`src/rtl/microwave_pkg.sv`:
```
// microwave_pkg: shared state encoding, digit width and debounce default
// for the keypad countdown timer.
package microwave_pkg;
    typedef enum logic [1:0] {IDLE, ENTRY, COUNTING, PAUSED} state_t;
    localparam int BCD_W            = 4;
    localparam int DEBOUNCE_DEFAULT = 4;
endpackage

```
`src/rtl/key_debounce.sv`:
```
// key_debounce: accepts one key per press once loadn has been low with a
// stable code for DEBOUNCE_CYCLES cycles; releasing loadn re-arms.
module key_debounce
    import microwave_pkg::*;
#(
    parameter int DEBOUNCE_CYCLES = DEBOUNCE_DEFAULT
) (
    input  logic             clock,
    input  logic             clearn,
    input  logic [BCD_W-1:0] bcd_in,
    input  logic             loadn,
    output logic             accept,
    output logic [BCD_W-1:0] digit
);
    localparam logic [4:0] LIM = 5'(DEBOUNCE_CYCLES);
    logic [3:0]       cnt;
    logic [BCD_W-1:0] last;
    logic             armed;
    logic             same;
    logic [4:0]       nxt;
    logic             hit;
    always_comb begin
        same = (cnt != 4'd0) && (bcd_in == last);
        nxt  = same ? {1'b0, cnt} + 5'd1 : 5'd1;
        hit  = !loadn && armed && (nxt == LIM);
    end
    always_ff @(posedge clock or negedge clearn) begin
        if (!clearn) begin
            cnt    <= 4'd0;
            last   <= '0;
            armed  <= 1'b1;
            accept <= 1'b0;
            digit  <= '0;
        end else begin
            accept <= hit;
            if (hit) digit <= bcd_in;
            if (loadn) begin
                cnt   <= 4'd0;
                armed <= 1'b1;
            end else begin
                // saturate so a held key never wraps into a second accept
                cnt  <= (nxt > LIM) ? LIM[3:0] : nxt[3:0];
                last <= bcd_in;
                if (nxt == LIM) armed <= 1'b0;
            end
        end
    end
endmodule

```
`src/rtl/keypad_timer.sv`:
```
// keypad_timer: mm:ss BCD countdown with keypad entry, start/pause/clear
// buttons and a one-cycle done pulse; all outputs registered.
module keypad_timer
    import microwave_pkg::*;
#(
    parameter int DEBOUNCE_CYCLES = DEBOUNCE_DEFAULT
) (
    input  logic             clock,
    input  logic             clearn,
    input  logic [BCD_W-1:0] BCD_IN,
    input  logic             loadn,
    input  logic             startn,
    input  logic             stopn,
    input  logic             tick_1hz,
    output logic [BCD_W-1:0] sec_ones,
    output logic [BCD_W-1:0] sec_tens,
    output logic [BCD_W-1:0] min_ones,
    output logic [BCD_W-1:0] min_tens,
    output logic             enablen,
    output logic             counting,
    output logic             done
);
    state_t           state, state_n;
    logic             start_d, stop_d, start_e, stop_e;
    logic             accept;
    logic [BCD_W-1:0] digit;
    logic [BCD_W-1:0] so_n, st_n, mo_n, mt_n;
    logic [BCD_W-1:0] ds_o, ds_t, dm_o, dm_t;
    logic             b1, b2, b3, zero, done_n;

    key_debounce #(.DEBOUNCE_CYCLES(DEBOUNCE_CYCLES)) u_key (
        .clock  (clock),
        .clearn (clearn),
        .bcd_in (BCD_IN),
        .loadn  (loadn),
        .accept (accept),
        .digit  (digit)
    );

    always_comb begin
        start_e = start_d && !startn;
        stop_e  = stop_d && !stopn;
        zero    = {min_tens, min_ones, sec_tens, sec_ones} == 16'h0000;
        b1      = sec_ones == 4'd0;
        b2      = b1 && sec_tens == 4'd0;
        b3      = b2 && min_ones == 4'd0;
        ds_o    = b1 ? 4'd9 : sec_ones - 4'd1;
        ds_t    = b1 ? (sec_tens == 4'd0 ? 4'd5 : sec_tens - 4'd1) : sec_tens;
        dm_o    = b2 ? (min_ones == 4'd0 ? 4'd9 : min_ones - 4'd1) : min_ones;
        dm_t    = b3 ? min_tens - 4'd1 : min_tens;
        state_n = state;
        {mt_n, mo_n, st_n, so_n} = {min_tens, min_ones, sec_tens, sec_ones};
        done_n  = 1'b0;
        // priority: stop, start, tick, key; any button edge drops a coincident key
        if (stop_e) begin
            if (state == COUNTING) state_n = PAUSED;
            else if (state != IDLE) begin
                state_n = IDLE;
                {mt_n, mo_n, st_n, so_n} = 16'h0000;
            end
        end else if (start_e) begin
            if ((state == ENTRY && !zero) || state == PAUSED) state_n = COUNTING;
        end else if (tick_1hz && state == COUNTING) begin
            {mt_n, mo_n, st_n, so_n} = {dm_t, dm_o, ds_t, ds_o};
            if ({dm_t, dm_o, ds_t, ds_o} == 16'h0000) begin
                state_n = IDLE;
                done_n  = 1'b1;
            end
        end else if (accept && digit <= 4'd9 && (state == IDLE || state == ENTRY)) begin
            {mt_n, mo_n, st_n, so_n} = {min_ones, sec_tens, sec_ones, digit};
            state_n = ENTRY;
        end
    end

    always_ff @(posedge clock or negedge clearn) begin
        if (!clearn) begin
            state    <= IDLE;
            {min_tens, min_ones, sec_tens, sec_ones} <= 16'h0000;
            enablen  <= 1'b0;
            counting <= 1'b0;
            done     <= 1'b0;
            start_d  <= 1'b1;
            stop_d   <= 1'b1;
        end else begin
            state    <= state_n;
            {min_tens, min_ones, sec_tens, sec_ones} <= {mt_n, mo_n, st_n, so_n};
            enablen  <= state_n == COUNTING || state_n == PAUSED;
            counting <= state_n == COUNTING;
            done     <= done_n;
            start_d  <= startn;
            stop_d   <= stopn;
        end
    end
endmodule

```
`config.mk`:
```
export PLATFORM = ihp-sg13g2
export DESIGN_NAME = keypad_timer
export DESIGN_NICKNAME = d
export VERILOG_FILES = /design/src/rtl/microwave_pkg.sv /design/src/rtl/key_debounce.sv /design/src/rtl/keypad_timer.sv
export SDC_FILE = /design/constraint.sdc
export NUM_CORES = 1
export LEC_CHECK = 0
export BUFFER_PORTS_ARGS = -buffer_cell sg13g2_buf_2
export CAP_MARGIN = 5
export CORE_MARGIN = 25
export CORE_UTILIZATION = 59
export CTS_BUF_LIST = sg13g2_buf_8
export DETAILED_ROUTE_END_ITERATION = 6
export PLACE_DENSITY = 0.83
export SKIP_CTS_REPAIR_TIMING = 1
export SLEW_MARGIN = 5
export SYNTH_ARGS = -nofsm -noshare
export SYNTH_HDL_FRONTEND = slang
export SYNTH_SLANG_ARGS = --single-unit
```
`constraint.sdc`:
```
create_clock -name clock -period 1.3 [get_ports clock]
set_input_delay 0.13 -clock clock [delete_from_list [all_inputs] [get_ports clock]]
set_output_delay 0.13 -clock clock [all_outputs]
set_load 0.005 [all_outputs]
```
==> qor.log, run 1 <==
[outcome] status finished clean
[layout] sequential standard cell area 1710 µm²
[die] DIE AREA 16500 µm²
[clock_network] CTS clk-pin slew, worst paths 30 ps
[clock_network] TritonCTS clock tree done
[global_routing] all-layer global routing usage 0.0620
[global_routing] vias in the first global route 1771
[hold_path] hold-critical path depth 2
[run] max-capacitance violation count 0
[hold_path] Worst Hold Class in -> reg
[die] tapcell count 0
[synthesis] register bit total from synthesis 35
[global_routing] initial antenna violation count 0
[clock_network] sink count of the clock tree 35
[drt] Antenna Violating Nets Remaining 0
[drt] remaining routing DRC violations 0
[sta] accumulated negative setup slack 0 ps
[sta] pins over their fanout limit 0
[placed_design] HPWL after detailed placement 5230 µm
[critical_path] Reg2Reg Setup Slack 60 ps
[power] cell internal power dissipation 2.90 mW
[clock_network] CTS max path bufs 2
[layout] non-filler cells, final 285
[power] switching share of power 0.269
[die] placeable core region 5880 µm²
[sta] final setup violation count 0
[sta] period utilisation layout 0.951
[drt] amount of wire on Metal4 after detailed routing 162 µm
[critical_path] endpoint required time on the critical path 1350 ps
[placed_design] routability congestion estimate 0.509
[sta] transition at the pin with the smallest max-transition slack 279 ps
[synthesis] cell area after technology mapping 3650 µm²
[power] peak supply drop 6.05 mV
[synthesis] number of different library cells in the post-synthesis netlist 30
[synthesis] sequential-to-total area share from yosys stat 0.470
[critical_path] Reg-to-Reg End enablen
[synthesis] number of instances in the synthesized netlist 227
[layout] count of antenna diodes in the layout 0
[hold_path] hold endpoint stop_d
[power] combinational fraction of design power 0.276
[drt] wire length on Metal3 3130 µm
[critical_path] kind of capture point of the worst setup path flop
[drt] total detailed-routing wirelength 6840 µm
[power] Switch Pwr 1.07 mW
[clock_network] Num CTS Buffers 9
[power] standby leakage power 127 nW
[sta] tightest hold margin 75.6 ps
[die] top-level port count 29
[global_routing] pin count of the biggest net entering global routing 9
[critical_path] type of the worst setup path reg -> reg
[power] fraction of power consumed by sequential logic 0.517
[layout] Nets 292
[layout] total area of multi-input combinational cells 1750 µm²
[hold_path] source of the worst hold timing path stopn
[sta] Max Clk Rate 809 MHz
[clock_network] Root Driver buf_8
[sta] worst clock skew on the final layout 2.45 ps
[sta] unrepaired setup endpoints after global routing false
[global_routing] sum of overflow across all layers after global routing 0
[sta] final number of hold-violating endpoints 0
[die] initial cell density of the core 0.620
[critical_path] Critical Path Source Type flop
[layout] Filler Cells Inserted 272
[critical_path] data arrival time at the worst-slack endpoint 1280 ps
[placed_design] number of buffer cells added on primary ports 28
[critical_path] reg-to-reg startpoint sec_ones[0]
[synthesis] mean area per synthesized cell 16.1 µm²
[power] Clock Power Share 0.207
[synthesis] Post-Synthesis Net Count 237
[synthesis] primary flip-flop cell chosen by synthesis mapping dfrbpq_1
[layout] fraction of final layout cells sized beyond drive strength 1 0.175
[clock_network] # H-tree levels 3
[layout] area grow syn2layout 16.5%
[clock_network] insertion delay of the later-clocked pin in the worst-skew pair 170 ps
[drt] Metal2 Wirelength 3550 µm
[sta] time the worst path needs with I/O delays and setup 1240 ps
[die] Die Width 129 µm
[placed_design] cell count after placement 271
[drt] routed length per instance 24.0 µm
[sta] worst max-slew margin expressed relative to the limit 0.889
[die] Die Height 129 µm
[global_routing] global-route wire length before repair 11000 µm
[die] std cell rows 20
[drt] initial drt markers 91
[sta] number of pins with negative max-slew slack in the final report 0
[critical_path] largest fanout of any net on the critical path 6
[synthesis] Yosys warnings 1
[drt] vias per cell 6.25
[critical_path] logic depth of the worst register-to-register path 5
[drt] Pre-Repair DR Iteration Count 4
[layout] utilization of the core after routing 0.722
[power] Power per Cell Area 933 nW/µm²
[drt] routed via count 1782
==> registers in the layout (all words and copies together), names as in the netlist, 3 cells and up <==
signal	flops
sec_tens	4
min_ones	4
sec_ones	4
u_key.digit	4
u_key.last	4
min_tens	4
u_key.cnt	3
==> final cells by class <==
type                    count  share of cell area
repair buffers             54               0.106
clock inverters             5             0.00641
multi-input cells         165               0.412
flip-flops and latches     35               0.404
inverters                  17              0.0218
clock buffers               9              0.0500
==> layer usage <==
| metal | track usage | vias to the layer above | part of all wire |
|---|---|---|---|
| Metal5 | 0 | - | 0 |
| Metal3 | 0.0998 | 44 | 0.46 |
| Metal4 | 0 | 0 | 0.024 |
| Metal1 | - | 929 | - |
| Metal2 | 0.154 | 809 | 0.52 |
==> synthesized netlist by cell type, types with 4 or more instances <==
library cell | n | share of area
dfrbpq_1 | 35 | 0.47
o21ai_1 | 22 | 0.055
a21oi_1 | 19 | 0.047
nand2_1 | 19 | 0.038
inv_1 | 17 | 0.025
nor2_1 | 16 | 0.032
mux2_1 | 13 | 0.065
a21o_1 | 9 | 0.031
nand3_1 | 7 | 0.017
nor3_1 | 7 | 0.017
or2_1 | 6 | 0.015
buf_1 | 5 | 0.010
nand2b_1 | 5 | 0.012
nor2b_1 | 5 | 0.012
a22oi_1 | 4 | 0.012
nor4_1 | 4 | 0.012
xor2_1 | 4 | 0.016
==> worst max-delay path: stages, from the launching register on <==
cell and delay, ps:
dfrbpq_1 250, nor3_1 200, mux2_1 170, nand4_1 180, nor4_1 200, o21ai_1 100
==> worst max path at each step <==
stage / to / from / slack [ps] / cells past startpoint
after floorplan: u_key.digit[2] / u_key.last[1] / 200 / 5
after global placement: u_key.digit[1] / BCD_IN[1] / 90 / 6
after detailed placement: u_key.digit[2] / BCD_IN[1] / 70 / 6
after CTS: u_key.digit[2] / u_key.last[3] / 90 / 5
after global routing: sec_ones[2] / enablen / 8 / 6
final: enablen / sec_ones[0] / 60 / 5
==> logic make-up after synthesis <==
family / Yosys count / share of synthesized area
mux: 14 / 0.0702
compound gates: 54 / 0.145
xor+xnor: 7 / 0.0279
buf+inv: 27 / 0.0508
simple gates: 90 / 0.235
flops: 35 / 0.470
==> cell usage in the layout (no fill, tap or decap), drive strengths merged <==
master / netlist / routed
or4: 3 / 3
or3: 3 / 3
and4: 1 / 1
nand3b: 2 / 2
xor2: 4 / 4
or2: 6 / 6
nand2: 19 / 19
and2: 3 / 3
nand3: 7 / 7
xnor2: 3 / 3
nor3: 10 / 10
a21oi: 19 / 19
nand2b: 6 / 6
nor2b: 5 / 5
a21o: 9 / 9
inv: 17 / 22
nand4: 3 / 3
mux2: 14 / 14
o21ai: 22 / 22
dfrbpq: 35 / 35
nor2: 16 / 16
nor4: 6 / 6
buf: 10 / 63
a22oi: 4 / 4
==> per-stage QoR <==
step	worst slack, ps	power, mW	instance area, µm²
global route	8.42	4.19	4250
floorplan	196	2.71	3650
CTS	88.4	3.98	4240
global placement	91.9	3.12	4000
finish	64.2	3.96	4250
detailed placement	65.7	3.15	4000
==> power by group through the flow <==
stage	Combinational, mW	Clock [mW]	Sequential, mW
floorplan	0.684	0	2.02
global placement	1.08	0	2.05
detailed placement	1.09	0	2.05
CTS	1.10	0.832	2.04
global route	1.24	0.874	2.08
finish	1.09	0.820	2.05
(Power assumes the default switching activity.)
==> run 2: changes to the inputs <==
BUFFER_PORTS_ARGS = not set   (was -buffer_cell sg13g2_buf_2)
CORE_UTILIZATION = 60   (was 59)
DONT_BUFFER_PORTS = 1   (was not set)
PLACE_DENSITY = 0.79   (was 0.83)
==> run 2 against run 1 <==
  * Sequential power is essentially flat
  * Highest routed layer unchanged
  * First-iteration DRC count grew 90%
  * Global-route usage grew 0.070 points
  * Power shrank 3.9%
  * Hold slack lost 65 ps
  * Core utilization shrank 4.0 points
  * Via count shrank 1.6%
  * Critical endpoint is now sec_ones[3]
  * Clock skew shrank 0.54 ps
  * Setup slack gained 11 ps
  * Count of clock-buffer cells in the layout is the same
  * Final cell count shrank 10%
  * Combinational power shrank 14%
==> qor.log, run 2 (synthesis results as in run 1) <==
[global_routing] pin count of the biggest net entering global routing 36 [+27]
[drt] routed via count 1754 [-1.6%]
[die] tapcell count 0 [unchanged]
[sta] accumulated negative setup slack 0 ps [unchanged]
[layout] count of antenna diodes in the layout 0 [unchanged]
[power] total power 3.81 mW [-3.9%]
[critical_path] kind of capture point of the worst setup path flop
[global_routing] vias in the first global route 1689 [-4.6%]
[die] DIE AREA 16400 µm² [-1.0%]
[drt] Pre-Repair DR Iteration Count 4 [unchanged]
[drt] routed length per instance 27.2 µm [+13%]
[sta] number of pins with negative max-slew slack in the final report 0 [unchanged]
[die] placeable core region 5840 µm² [-0.62%]
[critical_path] largest fanout of any net on the critical path 8 [+2]
[hold_path] Worst Hold Class in -> reg
[layout] area grow syn2layout 9.36%
[sta] transition at the pin with the smallest max-transition slack 233 ps [-46.0 ps]
[global_routing] all-layer global routing usage 0.0626 [+0.000699]
[placed_design] number of buffer cells added on primary ports 0 [-100%]
[layout] Filler Cells Inserted 265 [-2.6%]
[die] Die Width 128 µm [-0.51%]
[clock_network] CTS max path bufs 2 [unchanged]
[power] standby leakage power 141 nW [+11%]
[drt] remaining routing DRC violations 0 [unchanged]
[global_routing] initial antenna violation count 0 [unchanged]
[sta] Max Clk Rate 816 MHz [+0.89%]
[die] std cell rows 20 [unchanged]
[power] Power per Cell Area 955 nW/µm² [+2.3%]
[layout] fraction of final layout cells sized beyond drive strength 1 0.0703 [-0.105]
[global_routing] sum of overflow across all layers after global routing 0 [unchanged]
[drt] total detailed-routing wirelength 6970 µm [+1.8%]
[die] Die Height 128 µm [-0.51%]
[clock_network] insertion delay of the later-clocked pin in the worst-skew pair 170 ps [about the same]
[critical_path] Critical Path Source Type flop
[clock_network] CTS clk-pin slew, worst paths 30 ps [about the same]
[critical_path] data arrival time at the worst-slack endpoint 1280 ps [about the same]
[sta] time the worst path needs with I/O delays and setup 1220 ps [-10.9 ps]
[drt] initial drt markers 173 [+90%]
[sta] final number of hold-violating endpoints 0 [unchanged]
[sta] crit path setup slack, layout 75.1 ps [+10.9 ps]
[layout] commonest cells after routing, fill and taps aside dfrbpq_1, inv_1, o21ai_1, buf_1
[outcome] status finished clean
[drt] vias per cell 6.85 [+9.6%]
[placed_design] routability congestion estimate 0.488 [-4.1%]
[sta] pins over their fanout limit 0 [unchanged]
[sta] worst max-slew margin expressed relative to the limit 0.907 [+0.0184]
[power] peak supply drop 11.1 mV [+83%]
[layout] final std cell area, no fill 3990 µm² [-6.1%]
[sta] final setup violation count 0 [unchanged]
[clock_network] Root Driver buf_8
[sta] worst clock skew on the final layout 1.90 ps [-0.545 ps]
[layout] total area of multi-input combinational cells 1750 µm² [-0.10%]
[sta] period utilisation layout 0.942 [-0.00836]
[run] max-capacitance violation count 0 [unchanged]
[clock_network] # H-tree levels 3 [unchanged]
[layout] Nets 263 [-9.9%]
[die] initial cell density of the core 0.624 [+0.00385]
[critical_path] endpoint required time on the critical path 1350 ps [about the same]
[drt] Antenna Violating Nets Remaining 0 [unchanged]
[die] top-level port count 29 [unchanged]
[placed_design] pre-CTS WS 65.5 ps [-0.193 ps]
[clock_network] Num CTS Buffers 9 [unchanged]
[layout] sequential standard cell area 1710 µm² [unchanged]
[placed_design] placed standard-cell area 3710 µm² [-7.3%]
[clock_network] sink count of the clock tree 35 [unchanged]
[clock_network] TritonCTS clock tree done
[global_routing] global-route wire length before repair 11100 µm [+0.73%]
[layout] leading cell type in the layout, fill and taps excluded dfrbpq_1
[sta] unrepaired setup endpoints after global routing false
[placed_design] HPWL after detailed placement 5310 µm [+1.7%]
[critical_path] type of the worst setup path reg -> reg
==> run 2: cell count changes in the layout (fill, tap and decap cells not counted), sizes merged <==
cell	change
buf	-30
dlygate4sd3	+1
==> run 2: final timing paths <==
kind	startpoint	end	slack, ps	cells past startpoint
setup reg to reg	enablen	sec_ones[3]	80	6
hold reg to reg	u_key.armed	u_key.armed	310	2
max in group asynchronous	clearn	min_ones[3]	1210	0
min in group asynchronous	clearn	sec_tens[1]	60	0
setup / recovery	enablen	sec_ones[3]	80	6
hold / removal	startn	start_d	10	1
==> run 2: layer usage <==
metal   global-route usage  routed length [µm]  vias to the layer above
Metal1                   -                   -                      868
Metal2               0.167                3620                      826
Metal3              0.0920                3030                       60
Metal4            0.000290                 314                        0
Metal5                   0                   0                        -
==> run 2: cell type report <==
class	count	area share
clock buffer	9	0.0533
multi-input combinational	165	0.438
inverter	17	0.0232
clock inverter	5	0.00683
timing repair buffer	25	0.0487
sequential	35	0.430
==> run 2: power breakdown <==
group	total, mW	switching [mW]	internal (mW)
Clock	0.822	0.303	0.519
Sequential	2.05	0.205	1.84
Combinational	0.937	0.520	0.417
==> run 2: through the flow <==
stage	hold slack [ps]	cells	util
after CTS	1.37	253	0.676
after global routing	1.49	256	0.682
after detailed placement	183	239	0.635
final	10.7	256	0.682
after global placement	183	239	0.635
after floorplan	181	227	-
==> run 2: worst max-delay path, cell delays in order (launching register included) <==
cell and delay (ps):
dfrbpq_1 210, nor2b_1 180, a22oi_1 110, o21ai_1 170, buf_1 220, a21oi_1 100
a21o_1 120
==> run 3: changes to the inputs <==
RECOVER_POWER = 50   (was not set)
REMOVE_ABC_BUFFERS = 1   (was not set)
==> run 3 against run 2 <==
  * Sequential share of layout area down 0.45 points
  * Global-route usage about the same
  * Sequential cell count unchanged
  * Register-to-register slack worse by 20 ps
  * Largest cell class unchanged
==> qor.log, run 3 (synthesis results as in run 1) <==
[sta] pins over their fanout limit 0 [unchanged]
[clock_network] Num CTS Buffers 9 [unchanged]
[placed_design] number of buffer cells added on primary ports 0 [unchanged]
[critical_path] Reg2Reg Setup Slack 50 ps [-20 ps]
[sta] final setup violation count 0 [unchanged]
[drt] Pre-Repair DR Iteration Count 4 [unchanged]
[layout] leading cell type in the layout, fill and taps excluded dfrbpq_1
[critical_path] type of the worst setup path reg -> reg
[die] std cell rows 20 [unchanged]
[clock_network] CTS max path bufs 2 [unchanged]
[layout] total area of multi-input combinational cells 1760 µm² [+0.62%]
[critical_path] logic depth of the worst register-to-register path 5 [-1]
[critical_path] kind of capture point of the worst setup path flop
[layout] area grow syn2layout 10.5%
[clock_network] Root Driver buf_8
[placed_design] placed standard-cell area 3730 µm² [+0.44%]
[layout] count of antenna diodes in the layout 0 [unchanged]
[critical_path] largest fanout of any net on the critical path 8 [unchanged]
[global_routing] vias in the first global route 1795 [+6.3%]
[die] placeable core region 5840 µm² [unchanged]
[global_routing] sum of overflow across all layers after global routing 0 [unchanged]
[critical_path] endpoint required time on the critical path 1340 ps [about the same]
[power] standby leakage power 134 nW [-5.3%]
[drt] remaining routing DRC violations 0 [unchanged]
[sta] time the worst path needs with I/O delays and setup 1250 ps [+20.2 ps]
[placed_design] routability congestion estimate 0.497 [+1.9%]
[layout] commonest cells after routing, fill and taps aside dfrbpq_1, buf_1, inv_1, o21ai_1
[critical_path] Worst setup endpoint enablen
[drt] vias per cell 7.01 [+2.3%]
[clock_network] # H-tree levels 3 [unchanged]
[critical_path] reg-to-reg startpoint sec_ones[3]
[die] DIE AREA 16400 µm² [unchanged]
[critical_path] data arrival time at the worst-slack endpoint 1290 ps [about the same]
[critical_path] Critical Path Source Type flop
[critical_path] startpoint of the worst setup timing path sec_ones[3]
[layout] Nets 266 [+1.1%]
[run] max-capacitance violation count 0 [unchanged]
[global_routing] pin count of the biggest net entering global routing 36 [unchanged]
[die] initial cell density of the core 0.624 [unchanged]
[power] Power per Cell Area 956 nW/µm² [+0.13%]
[drt] Antenna Violating Nets Remaining 0 [unchanged]
[die] Die Height 128 µm [unchanged]
[critical_path] Reg-to-Reg End enablen
[clock_network] insertion delay of the later-clocked pin in the worst-skew pair 170 ps [about the same]
[clock_network] TritonCTS clock tree done
[die] top-level port count 29 [unchanged]
[global_routing] global-route wire length before repair 11200 µm [+1.2%]
[hold_path] Worst Hold Class in -> reg
[global_routing] initial antenna violation count 0 [unchanged]
[clock_network] sink count of the clock tree 35 [unchanged]
[outcome] status finished clean
[drt] routed via count 1816 [+3.5%]
[placed_design] HPWL after detailed placement 5390 µm [+1.5%]
[sta] transition at the pin with the smallest max-transition slack 251 ps [+18.2 ps]
[sta] worst clock skew on the final layout 2.98 ps [+1.08 ps]
[layout] sequential standard cell area 1710 µm² [unchanged]
[sta] worst max-slew margin expressed relative to the limit 0.900 [-0.00725]
[layout] final std cell area, no fill 4030 µm² [+1.0%]
[layout] fraction of final layout cells sized beyond drive strength 1 0.0772 [+0.00691]
[clock_network] CTS clk-pin slew, worst paths 30 ps [about the same]
[sta] number of pins with negative max-slew slack in the final report 0 [unchanged]
[drt] total detailed-routing wirelength 7060 µm [+1.4%]
[power] peak supply drop 7.30 mV [-34%]
[drt] routed length per instance 27.3 µm [+0.20%]
[sta] Max Clk Rate 803 MHz [-1.6%]
[layout] Filler Cells Inserted 285 [+7.5%]
[sta] period utilisation layout 0.958 [+0.0155]
[sta] final number of hold-violating endpoints 0 [unchanged]
[drt] initial drt markers 138 [-20%]
[die] Die Width 128 µm [unchanged]
[sta] accumulated negative setup slack 0 ps [unchanged]
[global_routing] all-layer global routing usage 0.0625 [-0.000126]
[die] tapcell count 0 [unchanged]
[run 3: power breakdown]
part           internal (mW)  switching [mW]
Clock                  0.519           0.301
Sequential              1.84           0.216
Combinational          0.435           0.539
Total                   2.80            1.06
[run 3: worst min-delay path by stage]
stage / from / cells after the start / slack [ps] / endpoint
2_1_floorplan: startn / 1 / 180 / start_d
3_3_place_gp: startn / 1 / 180 / start_d
3_5_place_dp: startn / 1 / 180 / start_d
4_1_cts: startn / 1 / -2 / start_d
5_1_grt: loadn / 1 / 5 / u_key.cnt[0]
6_report: loadn / 1 / 10 / u_key.cnt[0]
[run 3: area by class of cell]
class / count / share of cell area
Inverter: 17 / 0.0230
Clock buffer: 9 / 0.0527
Timing Repair Buffer: 28 / 0.0559
Sequential cell: 35 / 0.426
Clock inverter: 5 / 0.00676
Multi-Input combinational cell: 165 / 0.436
[run 3: worst max-delay path, cell delays in order (launching register included)]
cell	delay (ps)
dfrbpq_1	250
nor3_2	230
nand3_1	170
xnor2_1	160
nor4_1	200
o21ai_1	100
[run 3: metrics by stage]
stage	util	total power, mW	hold slack [ps]	std cells	setup slack (ps)
floorplan	-	2.67	181	217	-22.4
global placement	0.638	2.98	182	241	83.7
detailed placement	0.638	3.02	183	241	58.6
CTS	0.679	3.85	-1.88	255	38.6
global route	0.689	4.06	4.62	259	-2.60
finish	0.689	3.85	14.3	259	54.9
[run 3: per-layer routing]
metal	global-route usage	up-vias	wire length (µm)	share of wire
Metal5	0	-	27	0.0038
Metal4	0.00376	5	383	0.054
Metal3	0.0948	87	3120	0.44
Metal2	0.160	851	3530	0.50
Metal1	-	873	-	-
